This run uses the IHP SG13G2 PDK with a modified .lib file. The gates' delay, capacitance and power values were changed, so the results differ from those of the original IHP SG13G2. The other PDK files (.lef, .gds, wire RC) are unchanged.

===== config.mk =====
export PLATFORM = ihp-sg13g2
export DESIGN_NAME = cpu_timer
export DESIGN_NICKNAME = d
export VERILOG_FILES = /design/src/rtl/cpu_timer.sv
export SDC_FILE = /design/constraint.sdc
export NUM_CORES = 1
export LEC_CHECK = 0
export BUFFER_PORTS_ARGS = -buffer_cell sg13g2_buf_4
export CAP_MARGIN = 20
export CORE_MARGIN = 20
export CORE_UTILIZATION = 25
export CTS_CLUSTER_DIAMETER = 100
export DETAILED_ROUTE_END_ITERATION = 16
export LIB_FILES = /design/modified/sg13g2_stdcell_typ_1p20V_25C.lib
export PLACE_DENSITY = 0.45
export REMOVE_ABC_BUFFERS = 1
export SYNTH_ARGS = -nofsm -noshare
export SYNTH_HDL_FRONTEND = slang
export SYNTH_SLANG_ARGS = --single-unit

===== constraint.sdc =====
create_clock -name clk -period 3.62 [get_ports clk]
set_clock_uncertainty 0.2 [all_clocks]
set_input_delay 0.362 -clock clk [delete_from_list [all_inputs] [get_ports clk]]
set_output_delay 0.362 -clock clk [all_outputs]
set_load 0.1 [all_outputs]

===== src/rtl/cpu_timer.sv =====
// -----------------------------------------------------------------------------
// cpu_timer
//   DMG timer peripheral on the CPU system bus. Decodes DIV/TIMA/TMA/TAC at
//   FF04..FF07, runs the 16-bit system counter every clk and raises a one-clk
//   timer interrupt request after the delayed TIMA reload that follows an
//   overflow.
//
// Ports
//   clk           system clock, shared with the cpu
//   reset         synchronous, active-high reset
//   t_cycle       cpu T-cycle phase 0..3; bus writes commit when it is 3
//   mem_addr      bus address
//   mem_enable    bus access enable
//   mem_write     bus write enable
//   mem_data_in   bus write data
//   mem_data_out  read data (combinational, FF when not selected)
//   mem_selected  high when mem_enable and mem_addr is in FF04..FF07
//   irq_timer     registered one-clk interrupt request pulse
// -----------------------------------------------------------------------------
module cpu_timer #(
  parameter logic [15:0] COUNTER_RESET = 16'h0000
) (
  input  logic        clk,
  input  logic        reset,
  input  logic [1:0]  t_cycle,
  input  logic [15:0] mem_addr,
  input  logic        mem_enable,
  input  logic        mem_write,
  input  logic [7:0]  mem_data_in,
  output logic [7:0]  mem_data_out,
  output logic        mem_selected,
  output logic        irq_timer
);

  typedef enum logic [1:0] {
    REG_DIV  = 2'd0,
    REG_TIMA = 2'd1,
    REG_TMA  = 2'd2,
    REG_TAC  = 2'd3
  } timer_reg_e;

  logic [15:0] counter_q, counter_d;
  logic [7:0]  tima_q, tima_d;
  logic [7:0]  tma_q, tma_d;
  logic [2:0]  tac_q, tac_d;
  logic        reload_pending_q, reload_pending_d;
  logic [1:0]  reload_cnt_q, reload_cnt_d;
  logic        irq_q, irq_d;

  logic        addr_hit;
  timer_reg_e  reg_sel;
  logic        wr;
  logic        wr_div, wr_tima, wr_tma, wr_tac;
  logic        tima_inc;
  logic        reload_edge;

  // FF04..FF07 share address bits [15:2]; bits [1:0] pick the register.
  assign addr_hit     = (mem_addr[15:2] == 14'h3FC1);
  assign reg_sel      = timer_reg_e'(mem_addr[1:0]);
  assign mem_selected = mem_enable & addr_hit;

  assign wr      = mem_selected & mem_write & (t_cycle == 2'd3);
  assign wr_div  = wr & (reg_sel == REG_DIV);
  assign wr_tima = wr & (reg_sel == REG_TIMA);
  assign wr_tma  = wr & (reg_sel == REG_TMA);
  assign wr_tac  = wr & (reg_sel == REG_TAC);

  // Timer tick: enable bit ANDed with the counter bit chosen by tac[1:0].
  function automatic logic tick_of(input logic [15:0] cnt, input logic [2:0] tac);
    logic sel_bit;
    case (tac[1:0])
      2'b00:   sel_bit = cnt[9];
      2'b01:   sel_bit = cnt[3];
      2'b10:   sel_bit = cnt[5];
      default: sel_bit = cnt[7];
    endcase
    return tac[2] & sel_bit;
  endfunction

  // Read mux.
  // NOTE: every signal assigned in an always_comb gets a default first so no
  // path leaves it unassigned, which would otherwise infer a latch.
  always_comb begin
    mem_data_out = 8'hFF;
    if (mem_selected) begin
      case (reg_sel)
        REG_DIV:  mem_data_out = counter_q[15:8];
        REG_TIMA: mem_data_out = tima_q;
        REG_TMA:  mem_data_out = tma_q;
        default:  mem_data_out = {5'b11111, tac_q};
      endcase
    end
  end

  // Next-state logic.
  always_comb begin
    counter_d = wr_div ? 16'h0000 : counter_q + 16'd1;
    tac_d     = wr_tac ? mem_data_in[2:0] : tac_q;
    tma_d     = wr_tma ? mem_data_in : tma_q;

    // Falling edge of the tick signal, judged from pre-edge and post-edge
    // counter/tac. This deliberately makes DIV writes, clearing the enable and
    // switching the select bit able to produce a spurious increment.
    tima_inc    = tick_of(counter_q, tac_q) & ~tick_of(counter_d, tac_d);
    reload_edge = reload_pending_q & (reload_cnt_q == 2'd3);

    tima_d           = tima_q;
    reload_pending_d = reload_pending_q;
    reload_cnt_d     = reload_cnt_q;
    irq_d            = reload_edge;

    if (reload_edge) begin
      // Reload wins over a TIMA write and picks up a same-edge TMA write.
      tima_d           = tma_d;
      reload_pending_d = 1'b0;
    end else if (wr_tima) begin
      // A TIMA write beats an increment and cancels a pending reload.
      tima_d           = mem_data_in;
      reload_pending_d = 1'b0;
    end else begin
      if (tima_inc) begin
        tima_d = tima_q + 8'd1;
        if (tima_q == 8'hFF && !reload_pending_q) begin
          reload_pending_d = 1'b1;
          reload_cnt_d     = 2'd0;
        end
      end
      if (reload_pending_q) begin
        reload_cnt_d = reload_cnt_q + 2'd1;
      end
    end
  end

  // NOTE: state registers use non-blocking assignments so every register
  // samples pre-edge values regardless of statement order.
  always_ff @(posedge clk) begin
    if (reset) begin
      counter_q        <= COUNTER_RESET;
      tima_q           <= 8'h00;
      tma_q            <= 8'h00;
      tac_q            <= 3'b000;
      reload_pending_q <= 1'b0;
      reload_cnt_q     <= 2'd0;
      irq_q            <= 1'b0;
    end else begin
      counter_q        <= counter_d;
      tima_q           <= tima_d;
      tma_q            <= tma_d;
      tac_q            <= tac_d;
      reload_pending_q <= reload_pending_d;
      reload_cnt_q     <= reload_cnt_d;
      irq_q            <= irq_d;
    end
  end

  assign irq_timer = irq_q;

endmodule

===== ihp-sg13g2_excerpts/config.mk =====
# From ihp-sg13g2/config.mk (excerpt)
# A value set with ?= is a default, which the design's own settings replace.
export DONT_USE_CELLS += \
sg13g2_lgcp_1 \
sg13g2_sighold \
sg13g2_slgcp_1 \
sg13g2_dfrbp_2
export IO_PLACER_V ?= Metal2
export IO_PLACER_H ?= Metal3
export MIN_ROUTING_LAYER    ?= Metal2
export MAX_ROUTING_LAYER    ?= Metal5

===== ihp-sg13g2_excerpts/tech.lef =====
# From ihp-sg13g2/lef/sg13g2_tech.lef (excerpt)
LAYER Metal2
  TYPE ROUTING ;
  DIRECTION VERTICAL ;
  PITCH 0.48 ;
  WIDTH 0.20 ;
END Metal2
LAYER Metal3
  TYPE ROUTING ;
  DIRECTION HORIZONTAL ;
  PITCH 0.42 ;
  WIDTH 0.20 ;
END Metal3
LAYER Metal4
  TYPE ROUTING ;
  DIRECTION VERTICAL ;
  PITCH 0.48 ;
  WIDTH 0.20 ;
END Metal4
LAYER Metal5
  TYPE ROUTING ;
  DIRECTION HORIZONTAL ;
  PITCH 0.42 ;
  WIDTH 0.20 ;
END Metal5
# From ihp-sg13g2/lef/sg13g2_stdcell.lef (excerpt)
SITE CoreSite
  CLASS CORE ;
  SIZE 0.48 BY 3.78 ;
END CoreSite

===== ihp-sg13g2_excerpts/setRC.tcl =====
# From ihp-sg13g2/setRC.tcl (excerpt)
# Resistance in kohm and capacitance in pF, per um of wire. Final timing uses extracted values instead.
set_layer_rc -layer Metal2 -resistance 2.53519E-03 -capacitance 1.69121E-04
set_layer_rc -layer Metal3 -resistance 1.54329E-03 -capacitance 1.82832E-04
set_layer_rc -layer Metal4 -resistance 6.31424E-04 -capacitance 1.66454E-04
set_layer_rc -layer Metal5 -resistance 6.84051E-04 -capacitance 8.57431E-05
set_wire_rc -signal -resistance 2.07259E-03 -capacitance 1.73072E-04
set_wire_rc -clock -resistance 2.48603E-03 -capacitance 1.44812E-04

===== ihp-sg13g2_excerpts/modified/cells.lib =====
/* modified .lib: these are not the original PDK's values */
/* An excerpt, not the whole library; the values are the modified ones that the flow read. It holds,
   for a selection of cell families, the type with the most total area after synthesis (run 1). It
   also covers part of the worst setup path after synthesis (run 1). Some of that path's arcs have
   their delay table, with only the index points near the path's slews and loads. Further tables are
   examples, with their first few index points only. Other cells, attributes and tables are omitted.
   */
/* /design/modified/sg13g2_stdcell_typ_1p20V_25C.lib (modified) */
library (sg13g2_stdcell_typ_1p20V_25C) {
  delay_model : table_lookup;
  capacitive_load_unit (1,pf);
  leakage_power_unit : "1pW";
  time_unit : "1ns";
  voltage_unit : "1V";
  nom_voltage : 1.2;
  power_lut_template (POWER_7x7ds1) {
    variable_1 : input_transition_time;
    variable_2 : total_output_net_capacitance;
  }
  lu_table_template (TIMING_DELAY_7x7ds1) {
    variable_1 : input_net_transition;
    variable_2 : total_output_net_capacitance;
  }
  power_lut_template (passive_POWER_7x1ds1) {
    variable_1 : input_transition_time;
  }
  cell (sg13g2_a21oi_1) {
    area : 9.072;
    cell_leakage_power : 49.2251;
    pin (Y) {
      direction : "output";
      function : "!((A1*A2)+B1)";
      timing () {
        related_pin : "A1";
        timing_sense : negative_unate;
        timing_type : combinational;
        cell_rise (TIMING_DELAY_7x7ds1) {
          index_1 ("0.0186, 0.0966, 0.174");
          index_2 ("0.001, 0.0234");
          values ( \
            "0.0572304, 0.218018", \
            "0.0886303, 0.257618", \
            "0.105819, 0.290911" \
          );
        }
      }
      internal_power () {
        related_pin : "B1";
        rise_power (POWER_7x7ds1) {
          index_1 ("0.0186, 0.0966");
          index_2 ("0.001, 0.0234");
          values ( \
            "0.00211659, 0.00253889", \
            "0.00206049, 0.00230401" \
          );
        }
      }
    }
    pin (A1) {
      direction : "input";
      capacitance : 0.00364684;
      rise_capacitance : 0.00361296;
      fall_capacitance : 0.00368072;
    }
    pin (A2) {
      direction : "input";
      capacitance : 0.00368988;
      rise_capacitance : 0.00374594;
      fall_capacitance : 0.00363382;
    }
    pin (B1) {
      direction : "input";
      capacitance : 0.00348273;
      rise_capacitance : 0.00356805;
      fall_capacitance : 0.00339743;
    }
  }
  cell (sg13g2_and4_1) {
    area : 14.5152;
    cell_leakage_power : 72.9163;
    pin (X) {
      direction : "output";
      function : "(A*B*C*D)";
      timing () {
        related_pin : "A";
        timing_sense : positive_unate;
        timing_type : combinational;
        cell_rise (TIMING_DELAY_7x7ds1) {
          index_1 ("0.0186, 0.0966, 0.174");
          index_2 ("0.001, 0.0234, 0.039");
          values ( \
            "0.147918, 0.255645, 0.314883", \
            "0.187018, 0.295637, 0.35477", \
            "0.218952, 0.328763, 0.38829" \
          );
        }
      }
    }
    pin (A) {
      direction : "input";
      capacitance : 0.00246456;
      rise_capacitance : 0.00245066;
      fall_capacitance : 0.00247847;
    }
    pin (B) {
      direction : "input";
      capacitance : 0.00259562;
      rise_capacitance : 0.00263147;
      fall_capacitance : 0.00255976;
    }
    pin (C) {
      direction : "input";
      capacitance : 0.00259084;
      rise_capacitance : 0.00263637;
      fall_capacitance : 0.00254531;
    }
    pin (D) {
      direction : "input";
      capacitance : 0.00259912;
      rise_capacitance : 0.00265446;
      fall_capacitance : 0.00254376;
    }
  }
  cell (sg13g2_buf_1) {
    area : 7.2576;
    cell_leakage_power : 71.7061;
    pin (X) {
      direction : "output";
      function : "A";
      timing () {
        related_pin : "A";
        timing_sense : positive_unate;
        timing_type : combinational;
        cell_rise (TIMING_DELAY_7x7ds1) {
          index_1 ("0.0966, 0.174");
          index_2 ("0.0648, 0.108, 0.18");
          values ( \
            "0.235574, 0.342671, 0.520807", \
            "0.254788, 0.361742, 0.540147" \
          );
        }
      }
    }
    pin (A) {
      direction : "input";
      capacitance : 0.00264817;
      rise_capacitance : 0.00268249;
      fall_capacitance : 0.00261384;
    }
  }
  cell (sg13g2_dfrbpq_1) {
    area : 48.9888;
    cell_leakage_power : 209.312;
    pin (Q) {
      direction : "output";
      function : "IQ";
      timing () {
        related_pin : "CLK";
        timing_sense : non_unate;
        timing_type : rising_edge;
        cell_rise (TIMING_DELAY_7x7ds1) {
          index_1 ("0.0186, 0.0966, 0.174");
          index_2 ("0.001, 0.0234");
          values ( \
            "0.168817, 0.23928", \
            "0.209394, 0.280478", \
            "0.237116, 0.30807" \
          );
        }
      }
    }
    pin (CLK) {
      direction : "input";
      capacitance : 0.00271429;
      rise_capacitance : 0.00290996;
      fall_capacitance : 0.002486;
      internal_power () {
        rise_power (passive_POWER_7x1ds1) {
          index_1 ("0.0186, 0.0966");
          values ( \
            "0.0141399, 0.0136454" \
          );
        }
      }
    }
    pin (D) {
      direction : "input";
      capacitance : 0.00139123;
      rise_capacitance : 0.00138134;
      fall_capacitance : 0.00140113;
    }
    pin (RESET_B) {
      direction : "input";
      capacitance : 0.00498493;
      rise_capacitance : 0.00499466;
      fall_capacitance : 0.00497681;
    }
    ff (IQ,IQN) {
      clear : "RESET_B'";
      clocked_on : "CLK";
      next_state : "D";
    }
  }
  cell (sg13g2_inv_1) {
    area : 5.4432;
    cell_leakage_power : 40.322;
    pin (Y) {
      direction : "output";
      function : "!(A)";
      timing () {
        related_pin : "A";
        timing_sense : negative_unate;
        timing_type : combinational;
        cell_rise (TIMING_DELAY_7x7ds1) {
          index_1 ("0.0186, 0.0966, 0.174");
          index_2 ("0.001, 0.0234, 0.039");
          values ( \
            "0.0213873, 0.0882928, 0.133262", \
            "0.0414267, 0.132474, 0.179236", \
            "0.0514377, 0.167471, 0.219686" \
          );
        }
      }
    }
    pin (A) {
      direction : "input";
      capacitance : 0.00369901;
      rise_capacitance : 0.00376577;
      fall_capacitance : 0.00363227;
    }
  }
  cell (sg13g2_mux4_1) {
    area : 38.1024;
    cell_leakage_power : 381.279;
    pin (X) {
      direction : "output";
      function : "(A0*(!S0*!S1))+(A1*(S0*!S1))+(A2*(!S0*S1))+(A3*(S0*S1))";
      timing () {
        related_pin : "A0";
        timing_sense : positive_unate;
        timing_type : combinational;
        cell_rise (TIMING_DELAY_7x7ds1) {
          index_1 ("0.0186, 0.0966, 0.174");
          index_2 ("0.001, 0.0234");
          values ( \
            "0.208989, 0.330106", \
            "0.259078, 0.3804", \
            "0.300965, 0.423727" \
          );
        }
      }
    }
    pin (A0) {
      direction : "input";
      capacitance : 0.00275458;
      rise_capacitance : 0.00279762;
      fall_capacitance : 0.00271153;
    }
    pin (A1) {
      direction : "input";
      capacitance : 0.00273214;
      rise_capacitance : 0.00277254;
      fall_capacitance : 0.00269175;
    }
    pin (A2) {
      direction : "input";
      capacitance : 0.00275324;
      rise_capacitance : 0.00279457;
      fall_capacitance : 0.00271191;
    }
    pin (A3) {
      direction : "input";
      capacitance : 0.00281438;
      rise_capacitance : 0.00285456;
      fall_capacitance : 0.0027742;
    }
    pin (S0) {
      direction : "input";
      capacitance : 0.00816629;
      rise_capacitance : 0.00973235;
      fall_capacitance : 0.00660023;
    }
    pin (S1) {
      direction : "input";
      capacitance : 0.00496787;
      rise_capacitance : 0.00502257;
      fall_capacitance : 0.00491317;
    }
  }
  cell (sg13g2_nand2_1) {
    area : 7.2576;
    cell_leakage_power : 65.8089;
    pin (Y) {
      direction : "output";
      function : "!(A*B)";
    }
    pin (A) {
      direction : "input";
      capacitance : 0.00424232;
      rise_capacitance : 0.00430363;
      fall_capacitance : 0.004181;
    }
    pin (B) {
      direction : "input";
      capacitance : 0.00437784;
      rise_capacitance : 0.00455116;
      fall_capacitance : 0.00420449;
    }
  }
  cell (sg13g2_nand2b_2) {
    area : 14.5152;
    pin (Y) {
      direction : "output";
      function : "!(!A_N*B)";
      timing () {
        related_pin : "A_N";
        timing_sense : positive_unate;
        timing_type : combinational;
        cell_fall (TIMING_DELAY_7x7ds1) {
          index_1 ("0.0186, 0.0966");
          index_2 ("0.001, 0.0468");
          values ( \
            "0.119583, 0.267291", \
            "0.17379, 0.321816" \
          );
        }
      }
    }
    pin (A_N) {
      direction : "input";
      capacitance : 0.00323353;
      rise_capacitance : 0.00328117;
      fall_capacitance : 0.0031859;
    }
    pin (B) {
      direction : "input";
      capacitance : 0.00825502;
      rise_capacitance : 0.00839132;
      fall_capacitance : 0.00811872;
    }
  }
  cell (sg13g2_nor2_1) {
    area : 7.2576;
    cell_leakage_power : 63.8511;
    pin (Y) {
      direction : "output";
      function : "!(A+B)";
      timing () {
        related_pin : "B";
        timing_sense : negative_unate;
        timing_type : combinational;
        cell_rise (TIMING_DELAY_7x7ds1) {
          index_1 ("0.0186, 0.0966, 0.174");
          index_2 ("0.001, 0.0234");
          values ( \
            "0.0372159, 0.176278", \
            "0.0612342, 0.213347", \
            "0.0742079, 0.248271" \
          );
        }
      }
      internal_power () {
        related_pin : "B";
        rise_power (POWER_7x7ds1) {
          index_1 ("0.0186, 0.0966");
          index_2 ("0.001, 0.0234, 0.039");
          values ( \
            "0.00285555, 0.00338965, 0.00339286", \
            "0.00274891, 0.00306585, 0.00311126" \
          );
        }
      }
    }
    pin (A) {
      direction : "input";
      capacitance : 0.00304068;
      rise_capacitance : 0.00301218;
      fall_capacitance : 0.00306918;
    }
    pin (B) {
      direction : "input";
      capacitance : 0.00291906;
      rise_capacitance : 0.00299277;
      fall_capacitance : 0.00284534;
    }
  }
  cell (sg13g2_o21ai_1) {
    area : 9.072;
    cell_leakage_power : 63.32;
    pin (Y) {
      direction : "output";
      function : "!((A1+A2)*B1)";
      timing () {
        related_pin : "A1";
        timing_sense : negative_unate;
        timing_type : combinational;
        cell_rise (TIMING_DELAY_7x7ds1) {
          index_1 ("0.0186, 0.0966");
          index_2 ("0.001, 0.0234");
          values ( \
            "0.0775361, 0.259407", \
            "0.110604, 0.296997" \
          );
        }
      }
    }
    pin (A1) {
      direction : "input";
      capacitance : 0.00364127;
      rise_capacitance : 0.00374131;
      fall_capacitance : 0.00354123;
    }
    pin (A2) {
      direction : "input";
      capacitance : 0.00360785;
      rise_capacitance : 0.00380974;
      fall_capacitance : 0.00340595;
    }
    pin (B1) {
      direction : "input";
      capacitance : 0.0034664;
      rise_capacitance : 0.00356359;
      fall_capacitance : 0.00336921;
    }
  }
  cell (sg13g2_or4_1) {
    area : 14.5152;
    cell_leakage_power : 69.501;
    pin (X) {
      direction : "output";
      function : "(A+B+C+D)";
    }
    pin (A) {
      direction : "input";
      capacitance : 0.00323481;
      rise_capacitance : 0.00325127;
      fall_capacitance : 0.00321835;
    }
    pin (B) {
      direction : "input";
      capacitance : 0.00312144;
      rise_capacitance : 0.00316531;
      fall_capacitance : 0.00307757;
    }
    pin (C) {
      direction : "input";
      capacitance : 0.00308049;
      rise_capacitance : 0.00314421;
      fall_capacitance : 0.00301677;
    }
    pin (D) {
      direction : "input";
      capacitance : 0.00297786;
      rise_capacitance : 0.00310821;
      fall_capacitance : 0.00284751;
    }
  }
  cell (sg13g2_or4_2) {
    area : 16.3296;
    pin (X) {
      direction : "output";
      function : "(A+B+C+D)";
      timing () {
        related_pin : "C";
        timing_sense : positive_unate;
        timing_type : combinational;
        cell_fall (TIMING_DELAY_7x7ds1) {
          index_1 ("0.0186, 0.0966");
          index_2 ("0.001, 0.0468, 0.078");
          values ( \
            "0.315408, 0.472412, 0.540034", \
            "0.353941, 0.511055, 0.57885" \
          );
        }
      }
    }
    pin (A) {
      direction : "input";
      capacitance : 0.0032099;
      rise_capacitance : 0.00322325;
      fall_capacitance : 0.00319654;
    }
    pin (B) {
      direction : "input";
      capacitance : 0.00311891;
      rise_capacitance : 0.00315905;
      fall_capacitance : 0.00307877;
    }
    pin (C) {
      direction : "input";
      capacitance : 0.00307938;
      rise_capacitance : 0.00314027;
      fall_capacitance : 0.00301848;
    }
    pin (D) {
      direction : "input";
      capacitance : 0.00297257;
      rise_capacitance : 0.00310399;
      fall_capacitance : 0.00284118;
    }
  }
  cell (sg13g2_tiehi) {
    area : 7.2576;
    cell_leakage_power : 49.3562;
    pin (L_HI) {
      direction : "output";
      function : "1";
    }
  }
  cell (sg13g2_xor2_1) {
    area : 14.5152;
    cell_leakage_power : 131.22;
    pin (X) {
      direction : "output";
      function : "(A^B)";
      timing () {
        related_pin : "A";
        timing_sense : non_unate;
        timing_type : combinational;
        cell_rise (TIMING_DELAY_7x7ds1) {
          index_1 ("0.0186, 0.0966, 0.174");
          index_2 ("0.001, 0.0234");
          values ( \
            "0.0505045, 0.163974", \
            "0.0751121, 0.19244", \
            "0.090171, 0.216402" \
          );
        }
      }
    }
    pin (A) {
      direction : "input";
      capacitance : 0.00838809;
      rise_capacitance : 0.00848793;
      fall_capacitance : 0.00828824;
    }
    pin (B) {
      direction : "input";
      capacitance : 0.00749799;
      rise_capacitance : 0.00761648;
      fall_capacitance : 0.0073795;
    }
  }
}

Results with the modified .lib:
### Use of the excerpt's cells after synthesis (run 1)

Cells by type
* dfrbpq_1: number 39, area 1910.6 um^2
* nor2_1: number 33, area 239.5 um^2
* a21oi_1: number 23, area 208.7 um^2
* nand2_1: number 27, area 196.0 um^2
* xor2_1: number 12, area 174.2 um^2
* mux4_1: number 4, area 152.4 um^2
* o21ai_1: number 16, area 145.2 um^2
* inv_1: number 14, area 76.2 um^2
* and4_1: number 5, area 72.6 um^2
* buf_1: number 7, area 50.8 um^2
* or4_1: number 2, area 29.0 um^2
* or4_2: number 1, area 16.3 um^2
* nand2b_2: number 1, area 14.5 um^2
* tiehi: number 1, area 7.3 um^2
* other types (23): number 98, area 1166.4 um^2
* all cells: number 283, area 4459.5 um^2

### Worst setup path after synthesis (run 1), arc by arc

OpenSTA, ideal clock, no wires.

* kind: in2out
* arrival at the input port: 0.3620 ns

Arcs
* nand2b_2: pins A_N to Y, transitions fall to fall, slew at the input 0.0000 ns, fanout 2, output load 0.0087 pF, arc delay 0.1314 ns, output arrival 0.4934 ns
* or4_2: pins C to X, transitions fall to fall, slew at the input 0.0589 ns, fanout 5, output load 0.0178 pF, arc delay 0.3927 ns, output arrival 0.8861 ns
* nor2_1: pins B to Y, transitions fall to rise, slew at the input 0.1153 ns, fanout 3, output load 0.0100 pF, arc delay 0.1278 ns, output arrival 1.0139 ns
* buf_1: pins A to X, transitions rise to rise, slew at the input 0.1417 ns, fanout 10, output load 0.1362 pF, arc delay 0.4236 ns, output arrival 1.4375 ns
* nand2b_1: pins B to Y, transitions rise to fall, slew at the input 0.4976 ns, fanout 1, output load 0.1000 pF, arc delay 0.9350 ns, output arrival 2.3725 ns

* data arrival time: 2.3725 ns
* data required time: 3.0580 ns
* slack: 0.6855 ns

Results with the modified .lib:
==> out/qor.yml, run 1 <==
sta:
  holdWs_ns: 0.108
  tightest_slew_ns: 0.469
  final.min_clock_period_ns: 2.70
  finalCritPeriodShare_pct: 74.7
  timing.fmax_mhz: 370
  setup_viol: 0
  slew-limit-headroom_pct: 81.3
  rsz0062_at_grt: "no"
  drv_fanout: 0
  finalMaxSlewViolations: 0
  hold_viol_final: 0
power:
  power.internal_mw: 0.933
  vdd_drop_max_mv: 1.16
  p_sw_share_pct: 12.8
  p_comb_share_pct: 6.1
  p_sw_mw: 0.137
  cellLeakagePower_nw: 615
  power_density_nw_per_um2: 197
  seq_power_share_pct: 70.4
  p_clk_share_pct: 23.5
clock_tree:
  postCtsSetupRepairBufs: 0
  path_clk_slew_ns: 0.04
  cts-hold-fix-buffers: 0
  cts_root_buf: "buf_4"
  worstSkewPairLatency_ns: 0.21
  clock_path_buffers: 2
  h-tree-depth: 3
  cts_tree: "done"
  cts-resized-gates: 0
  cts_inserted_buffers: 9
  cts.sinks: 39
placement:
  gp_congestion: 0.495
  post-dp-hpwl_microns: 7560
  place_inst: 363
  numPortBuffers: 39
  placed_area_sq_um: 5290
critical_path:
  worstRegToRegCells: 9
  worstReg2RegEnd: "tima_q[5]$_SDFFE_PP0P_"
  critPathCaptureType: "flip-flop"
  critPathRequiredTime_ns: 3.48
  worstPathArrival_ns: 2.57
  worst_path_most_repeated_cell: "a21oi_1"
  path_class: "input pin to flip-flop"
  cp_slowest_cell: "or4_2"
  r2r_slack_ns: 0.97
  crit_fanout: 8
  critPathLaunchType: "input pin"
  crit_chain: "buf_4 -> nand3_1 -> or4_2 -> nor2_1 -> a21oi_1 -> a221oi_1 -> or3_1 -> buf_1 -> a21oi_1 -> nor3_1"
  critPathMaxStageDelay_ns: 0.43
  r2r-start: "counter_q[3]$_SDFF_PP0_"
drt:
  viasPerCell: 5.70
  first_pass_iters: 4
  antenna_left: 0
  post_drt_wl_per_cell_microns: 25.4
  finalWirelength_microns: 9480
  num_vias: 2125
  dr.first_iter.drc_count: 73
  drc_errors: 0
floorplanning:
  rows: 34
  io_pins: 40
  die-area_sq_um: 30100
  die_x_microns: 174
  start_util_pct: 26.1
  die_h_microns: 174
  well_tap_count: 0
  fp.coreArea_sq_um: 17100
logic_synthesis:
  yosysWarnings: 1
  synth.top_cells.by_area: "dfrbpq_1 (43%), nor2_1 (5.4%), a21oi_1 (4.7%)"
  synth.avg_cell_area_sq_um: 15.8
  yosysSeqAreaShare_pct: 42.8
  synth_top_cell_by_area: "dfrbpq_1"
  synth.distinct_cells: 37
  synth-seq-cells: 39
  ys_dominant_reg_cell: "dfrbpq_1"
  synth_top_cell_area_share_pct: 42.8
  synth_area_sq_um: 4460
  syn_inst: 283
  yosysMostFrequentCell: "dfrbpq_1"
  yosys-top-cells-count: "dfrbpq_1 (39), nor2_1 (33), nand2_1 (27), a21oi_1 (23), o21ai_1 (16)"
grt:
  grt_pass1_wl_microns: 14700
  grtUsageTotal_pct: 4.37
  grt_pass1_vias: 2221
  grt_max_degree: 9
  antenna_found_initial: 0
  overflow: 0
worst_hold_path:
  hold_class: "input pin to flip-flop"
  hold_path_end: "tma_q[1]$_SDFF_PP0_"
  hold_path.startpoint: "reset"
  whs_path_depth: 2
cells_and_area:
  drive_gt1_share_pct: 16.1
  final_cells: 373
  antenna_cells: 0
  design_area_sq_um: 5430
  nNetsFinal: 404
  syn2layout_area_growth_pct: 21.6
run_status:
  status: "finished clean"
flow_run:
  maxCapViolations: 0
## power groups by stage
stage	clock network, mW	registers, mW	logic [mW]
global route	0.274	0.753	0.0699
detailed placement	0	0.762	0.0647
finish	0.252	0.754	0.0652
CTS	0.261	0.753	0.0650
global placement	0	0.762	0.0647
floorplan	0	0.762	0.0267
## stage by stage
step                      setup slack [ns]  power, mW  setup TNS (ns)  util, %
after floorplan                    -0.0824      0.788          -0.247        -
after global placement               0.840      0.827               0     30.9
after detailed placement             0.722      0.827               0     30.9
after CTS                            0.952       1.08               0     31.7
after global routing                 0.726       1.10               0     31.7
final                                0.916       1.07               0     31.7
## flip-flops by register name, summed over array words and instances, names as in the netlist
name and flops:
counter_q 16, tima_q 8, tma_q 8, tac_q 3, reload_cnt_q 2, irq_timer 1, reload_pending_q 1
## area by class of cell
class	instances	area (sq um)
Clock buffer	10	140
Timing Repair Buffer	53	668
Multi-Input combinational cell	218	2350
Inverter	14	76.2
Fill cell	1161	11700
Sequential cell	39	1910
Tie cell	39	283
## layout by cell type (no fill, tap or decap), types with 13 or more instances in the layout
cell and instances:
dfrbpq_1 39, a21oi_1 23, nor3_1 14, o21ai_1 16, buf_1 14, nand2_1 27, inv_1 14, tiehi 39
buf_4 48, nand3_1 13, nor2_1 33
## logic make-up (layout without fill, tap and decap cells)
family,after synthesis,count (layout),share of synthesized area [%]
compound gates,52,52,11.5
mux,13,13,7.12
buf+inv,25,77,4.35
xor+xnor,21,21,6.84
simple gates,132,132,27.2
flops,39,39,42.8
other cells,1,39,0.163
## critical path: cells and delay by family
family / cells / cell delay (ns)
AOI/OAI and AO/OA: 3 / 0.60
buffers and inverters: 2 / 0.25
and+or+nand+nor: 5 / 1.35
## routing by layer
layer | up-vias | track usage, % | wire length, microns
Metal2 | 922 | 11.0 | 5310
Metal1 | 1169 | - | -
Metal3 | 34 | 6.93 | 3950
Metal5 | - | 0 | 0
Metal4 | 0 | 0 | 214
## worst max-delay path by stage
stage,from,to,slack (ns),depth (start not counted)
after global placement,mem_enable,tima_q[4]$_SDFFE_PP0P_,0.84,10
after floorplan,mem_addr[6],mem_data_out[0],-0.08,4
after detailed placement,mem_enable,tima_q[1]$_SDFFE_PP0P_,0.72,10
after global routing,counter_q[3]$_SDFF_PP0_,tima_q[1]$_SDFFE_PP0P_,0.73,9
final,mem_addr[9],tima_q[5]$_SDFFE_PP0P_,0.92,10
after CTS,counter_q[3]$_SDFF_PP0_,tima_q[1]$_SDFFE_PP0P_,0.95,9
Note: power is estimated with default switching activity, not from simulation.
==> inputs of run 2 (changes only) <==
--- a/config.mk
+++ b/config.mk
@@ -12,7 +12,7 @@
 export CTS_CLUSTER_DIAMETER = 100
 export DETAILED_ROUTE_END_ITERATION = 16
 export LIB_FILES = /design/modified/sg13g2_stdcell_typ_1p20V_25C.lib
-export PLACE_DENSITY = 0.45
+export PLACE_DENSITY = 0.47
 export REMOVE_ABC_BUFFERS = 1
 export SYNTH_ARGS = -nofsm -noshare
 export SYNTH_HDL_FRONTEND = slang
==> constraint.sdc (replaced) <==
create_clock -name clk -period 2.35 [get_ports clk]
set_clock_uncertainty 0.2 [all_clocks]
set_input_delay 0.235 -clock clk [delete_from_list [all_inputs] [get_ports clk]]
set_output_delay 0.235 -clock clk [all_outputs]
set_load 0.1 [all_outputs]
Results with the modified .lib:
==> out/qor.yml, run 2 (synthesis gave the netlist of run 1 again) <==
run_status:
  status: "finished clean"
drt:
  antenna_left: 0  # unchanged
  finalWirelength_microns: 9950  # +5.0%
  viasPerCell: 5.71  # +0.16%
  drc_errors: 0  # unchanged
  post_drt_wl_per_cell_microns: 24.6  # -3.3%
  dr.first_iter.drc_count: 72  # -1.4%
  num_vias: 2311  # +8.8%
  first_pass_iters: 4  # unchanged
critical_path:
  crit_buf_inv: 2  # unchanged
  r2r-start: "counter_q[0]$_SDFF_PP0_"
  crit_chain: "buf_4 -> nand3_1 -> nor4_2 -> nand4_1 -> buf_1 -> mux2_1 -> a221oi_1 -> or3_1 -> mux2_1 -> a21oi_1"
  path_class: "input pin to flip-flop"
  worst_path_most_repeated_cell: "mux2_1"
  worstReg2RegEnd: "tima_q[7]$_SDFFE_PP0P_"
  crit_fanout: 3  # -5
  worstRegToRegCells: 9  # unchanged
  critPathMaxStageDelay_ns: 0.27  # -0.16 ns
  r2r_slack_ns: 0.18  # -0.79 ns
  cp_slowest_cell: "or3_1"
  critPathLaunchType: "input pin"
  path_delay_family: "simple AND/OR/NAND/NOR gates"
  critPathCaptureType: "flip-flop"
  worstPathArrival_ns: 2.05  # -0.52 ns
  critPathRequiredTime_ns: 2.22  # -1.26 ns
floorplanning:
  fp.coreArea_sq_um: 17100  # unchanged
  die_x_microns: 174  # unchanged
  io_pins: 40  # unchanged
  die-area_sq_um: 30100  # unchanged
  die_h_microns: 174  # unchanged
  start_util_pct: 26.1  # unchanged
  well_tap_count: 0  # unchanged
  rows: 34  # unchanged
cells_and_area:
  largestRegisters: "counter_q x16, tima_q x8, tma_q x8"
  fill_cells: 1156  # -0.43%
  antenna_cells: 0  # unchanged
  nNetsFinal: 436  # +7.9%
  regArea_sq_um: 1910  # unchanged
  regMostFlops: "counter_q"
  syn2layout_area_growth_pct: 28.0
  final_common_cell: "buf_4"
  largest_reg_flops: 16  # unchanged
  drive_gt1_share_pct: 16.3  # +0.21 points
  multi_input_area_sq_um: 2350  # +0.15%
  final_cell_mix: "buf_4 (48), buf_1 (40), dfrbpq_1 (39), tiehi (39), nor2_1 (32)"
power:
  p_clk_share_pct: 23.3  # -0.2 points
  p_sw_mw: 0.212  # +55%
  power.internal_mw: 1.45  # +55%
  p_comb_share_pct: 6.8  # +0.7 points
  totalPowerFinal_mw: 1.66  # +55%
  cellLeakagePower_nw: 602  # -2.2%
  vdd_drop_max_mv: 3.03  # +160%
  seq_power_share_pct: 69.9  # -0.5 points
  p_sw_share_pct: 12.8  # +0.027 points
  power_density_nw_per_um2: 291  # +47%
clock_tree:
  cts_root_buf: "buf_4"
  path_clk_slew_ns: 0.04  # about the same
  cts.sinks: 39  # unchanged
  worstSkewPairLatency_ns: 0.21  # about the same
  cts_tree: "done"
  h-tree-depth: 3  # unchanged
  cts_inserted_buffers: 9  # unchanged
  clock_path_buffers: 2  # unchanged
sta:
  setup_viol: 0  # unchanged
  tightest_slew_ns: 0.328  # -0.141 ns
  final.min_clock_period_ns: 2.18
  drv_fanout: 0  # unchanged
  setup_tns_ns: 0  # unchanged
  hold_viol_final: 0  # unchanged
  holdWs_ns: 0.0420  # -0.0659 ns
  finalCritPeriodShare_pct: 92.9
  slew-limit-headroom_pct: 86.9  # +5.6 points
  layout_setup_ws_ns: 0.166  # -0.750 ns
  finalMaxSlewViolations: 0  # unchanged
  timing.fmax_mhz: 458
grt:
  grt_pass1_vias: 2421  # +9.0%
  use_metal2_pct: 11.9  # +0.85 points
  overflow: 0  # unchanged
  antenna_found_initial: 0  # unchanged
  metal4_usage_pct: 0  # unchanged
  grtUsageTotal_pct: 4.60  # +0.23 points
  grt_pass1_wl_microns: 15800  # +7.6%
  busiest_layer: "Metal2"
  groute.layer.metal3.usage_pct: 7.10  # +0.17 points
  grt_max_degree: 9  # unchanged
placement:
  numPortBuffers: 39  # unchanged
  gp_congestion: 0.501  # +1.1%
  post-dp-hpwl_microns: 7940  # +5.0%
  dp_slack_ns: -0.0264  # -0.749 ns
flow_run:
  maxCapViolations: 0  # unchanged
worst_hold_path:
  whs_path_depth: 3  # +1
  hold_path_end: "tma_q[5]$_SDFF_PP0_"
  hold_path.startpoint: "mem_data_in[5]"
  hold_class: "input pin to flip-flop"
-- run 2: cell types whose count changed in the layout (fill, tap and decap cells not counted) --
cell / previous run / this run
buf_1: 14 / 40
buf_2: 1 / 4
buf_8: 0 / 2
dlygate4sd3_1: 0 / 1
nor2_1: 33 / 32
nor2_2: 0 / 1
-- run 2: area by class of cell --
class                           count  share of cell area [%]
Timing Repair Buffer               85                    16.6
Clock buffer                       10                    2.45
Multi-Input combinational cell    218                    41.2
Sequential cell                    39                    33.5
Tie cell                           39                    4.96
Inverter                           14                    1.34
-- run 2: worst reg2reg max path: stages, from the launching register on --
cell      delay [ns]
dfrbpq_1        0.21
nand4_1         0.22
nor4_1          0.23
buf_2           0.12
xor2_1          0.13
a21oi_1         0.08
a221oi_1        0.24
or3_1           0.24
mux2_1          0.27
a21oi_1         0.10
-- run 2: layer usage --
metal / wire, microns / part of all wire [%]
Metal2: 5570 / 56
Metal3: 4250 / 43
Metal4: 128 / 1.3
Metal5: 0 / 0
-- run 2: worst max-delay path by stage --
stage,depth (start not counted),endpoint,startpoint,slack [ns]
2_1_floorplan,4,mem_data_out[0],mem_addr[6],-1.10
3_3_place_gp,11,tima_q[3]$_SDFFE_PP0P_,mem_addr[9],0.02
3_5_place_dp,11,tima_q[3]$_SDFFE_PP0P_,mem_addr[9],-0.03
4_1_cts,10,tima_q[3]$_SDFFE_PP0P_,counter_q[3]$_SDFF_PP0_,0.14
5_1_grt,9,tima_q[7]$_SDFFE_PP0P_,counter_q[0]$_SDFF_PP0_,-0.07
6_report,10,tima_q[7]$_SDFFE_PP0P_,mem_addr[9],0.17
-- run 2: metrics by stage --
step | util (%) | cells | instance area [sq um]
6_report | 33.4 | 405 | 5710
2_1_floorplan | - | 310 | 4620
5_1_grt | 33.4 | 405 | 5710
3_3_place_gp | 32.4 | 392 | 5530
3_5_place_dp | 32.4 | 392 | 5530
4_1_cts | 33.3 | 403 | 5690
-- run 2: repair_timing --
| item | in CTS | in global routing |
|---|---|---|
| hold endpoints to repair | 2 | 0 |
| setup buffers | 0 | 2 |
| endpoints found under the setup margin | 0 | 4 |
| resized for setup | 0 | 1 |
| hold buffers | 1 | 0 |
-- run 2: power groups by stage --
stage / clock [mW] / sequential, mW / combinational (mW)
floorplan: 0 / 1.17 / 0.0411
global placement: 0 / 1.17 / 0.111
detailed placement: 0 / 1.17 / 0.111
CTS: 0.406 / 1.16 / 0.113
global route: 0.435 / 1.16 / 0.122
finish: 0.387 / 1.16 / 0.113
==> inputs of run 3 (changes only) <==
--- a/config.mk
+++ b/config.mk
@@ -5,6 +5,7 @@
 export SDC_FILE = /design/constraint.sdc
 export NUM_CORES = 1
 export LEC_CHECK = 0
+export ABC_CLOCK_PERIOD_IN_PS = 2350
 export BUFFER_PORTS_ARGS = -buffer_cell sg13g2_buf_4
 export CAP_MARGIN = 20
 export CORE_MARGIN = 20
@@ -12,7 +13,7 @@
 export CTS_CLUSTER_DIAMETER = 100
 export DETAILED_ROUTE_END_ITERATION = 16
 export LIB_FILES = /design/modified/sg13g2_stdcell_typ_1p20V_25C.lib
-export PLACE_DENSITY = 0.47
+export PLACE_DENSITY_LB_ADDON = 0.3
 export REMOVE_ABC_BUFFERS = 1
 export SYNTH_ARGS = -nofsm -noshare
 export SYNTH_HDL_FRONTEND = slang
Results with the modified .lib:
==> out/qor.yml, run 3 (synthesis gave the netlist of run 1 again) <==
clock_tree:
  cts_inserted_buffers: 9  # unchanged
  cts_root_buf: "buf_4"
  path_clk_slew_ns: 0.04  # about the same
  cts.sinks: 39  # unchanged
  cts_tree: "done"
  cts-resized-gates: 0  # unchanged
  h-tree-depth: 3  # unchanged
  clock_path_buffers: 2  # unchanged
  worstSkewPairLatency_ns: 0.20  # about the same
sta:
  rsz0062_at_grt: "no"
  finalCritPeriodShare_pct: 92.5  # -0.45 points
  timing.fmax_mhz: 460  # +0.49%
  hold_viol_final: 0  # unchanged
  slew-limit-headroom_pct: 88.4  # +1.5 points
  final.min_clock_period_ns: 2.17  # -0.0106 ns
  tightest_slew_ns: 0.290  # -0.0385 ns
  setup_tns_ns: 0  # unchanged
  drv_fanout: 0  # unchanged
  setup_viol: 0  # unchanged
  finalMaxSlewViolations: 0  # unchanged
critical_path:
  critPathRequiredTime_ns: 2.20  # -0.02 ns
  r2r_slack_ns: 0.18  # about the same
  path_class: "flip-flop to flip-flop"
  crit_fanout: 8  # +5
  worstPathArrival_ns: 2.02  # -0.03 ns
  critPathLaunchType: "flip-flop"
  critPathCaptureType: "flip-flop"
power:
  cellLeakagePower_nw: 601  # about the same
  power_density_nw_per_um2: 288  # -0.76%
  totalPowerFinal_mw: 1.64  # -1.1%
  vdd_drop_max_mv: 2.53  # -17%
drt:
  post_drt_wl_per_cell_microns: 24.0  # -2.3%
  viasPerCell: 5.69  # -0.28%
  num_vias: 2316  # +0.22%
  antenna_left: 0  # unchanged
  dr.first_iter.drc_count: 122  # +69%
  metal2_length_microns: 5970  # +7.2%
  metal4_length_microns: 177  # +38%
  drc_errors: 0  # unchanged
  wl_metal3_microns: 3600  # -15%
  first_pass_iters: 4  # unchanged
  finalWirelength_microns: 9760  # -1.9%
flow_run:
  maxCapViolations: 0  # unchanged
cells_and_area:
  final_cell_mix: "buf_4 (48), buf_1 (42), dfrbpq_1 (39), tiehi (39), nor2_1 (33)"
  antenna_cells: 0  # unchanged
  drive_gt1_share_pct: 16.0  # -0.33 points
  nNetsFinal: 438  # +0.46%
  fill_cells: 1152  # -0.35%
  largest_reg_flops: 16  # unchanged
  syn2layout_area_growth_pct: 27.6
  final_common_cell: "buf_4"
  largestRegisters: "counter_q x16, tima_q x8, tma_q x8"
  regMostFlops: "counter_q"
grt:
  overflow: 0  # unchanged
  grt_pass1_vias: 2394  # -1.1%
  grtUsageTotal_pct: 4.55  # -0.052 points
  antenna_found_initial: 0  # unchanged
  grt_pass1_wl_microns: 15600  # -1.1%
  grt_max_degree: 9  # unchanged
floorplanning:
  rows: 34  # unchanged
  fp.coreArea_sq_um: 17100  # unchanged
  io_pins: 40  # unchanged
  die_x_microns: 174  # unchanged
  well_tap_count: 0  # unchanged
  die-area_sq_um: 30100  # unchanged
  start_util_pct: 26.1  # unchanged
  die_h_microns: 174  # unchanged
worst_hold_path:
  hold_class: "input pin to flip-flop"
placement:
  post-dp-hpwl_microns: 7960  # +0.17%
  numPortBuffers: 39  # unchanged
  gp_congestion: 0.456  # -9.0%
run_status:
  status: "finished clean"
## run 3: worst max-delay path: stages (launching register included)
cell      delay [ns]
dfrbpq_1        0.21
nand4_1         0.17
buf_1           0.12
nor2_1          0.15
nand3_1         0.21
xor2_1          0.13
a221oi_1        0.21
buf_2           0.12
or3_1           0.14
buf_2           0.14
a21oi_1         0.10
nor3_1          0.11
## run 3: worst paths after layout
kind / from / end / cells after the start
worst min-delay path: mem_data_in[7] / tma_q[7]$_SDFF_PP0_ / 3
worst max-delay path: counter_q[3]$_SDFF_PP0_ / tima_q[3]$_SDFFE_PP0P_ / 11
worst max register to register: counter_q[3]$_SDFF_PP0_ / tima_q[3]$_SDFFE_PP0P_ / 11
worst min register to register: counter_q[15]$_SDFF_PP0_ / counter_q[15]$_SDFF_PP0_ / 2
## run 3: report_power, final
part	switching, mW	total, mW	internal, mW
Combinational	0.0435	0.110	0.0662
Clock	0.151	0.372	0.220
Sequential	0.00282	1.16	1.16
Total	0.198	1.64	1.44
## run 3: area by class of cell
class	count	area (sq um)	share of cell area [%]
tie cells	39	283	4.97
clock buffers	10	140	2.46
repair buffers	87	933	16.4
inverters	14	76.2	1.34
multi-input cells	218	2350	41.3
flip-flops and latches	39	1910	33.6
## run 3: repair_timing
action,in CTS,in global routing
hold endpoints to repair,1,0
setup endpoints to repair,0,9
hold buffers,1,0
setup buffers,0,2
## run 3: per-layer routing
metal	track usage (%)	part of all wire, %
Metal3	6.41	37
Metal2	12.5	61
Metal5	0	0.082
Metal4	0	1.8
## run 3: through the flow
| step | setup slack [ns] | hold slack [ns] | util (%) | std cells | cell area, sq um |
|---|---|---|---|---|---|
| 6_report | 0.177 | 0.0427 | 33.3 | 407 | 5690 |
| 5_1_grt | 0.00228 | 0.0236 | 33.3 | 407 | 5690 |
| 4_1_cts | 0.101 | 0.0324 | 33.2 | 405 | 5670 |
| 3_5_place_dp | -0.0737 | 0.138 | 32.3 | 394 | 5520 |
| 3_3_place_gp | -0.0217 | 0.147 | 32.3 | 394 | 5520 |
| 2_1_floorplan | -1.10 | 0.0948 | - | 310 | 4620 |
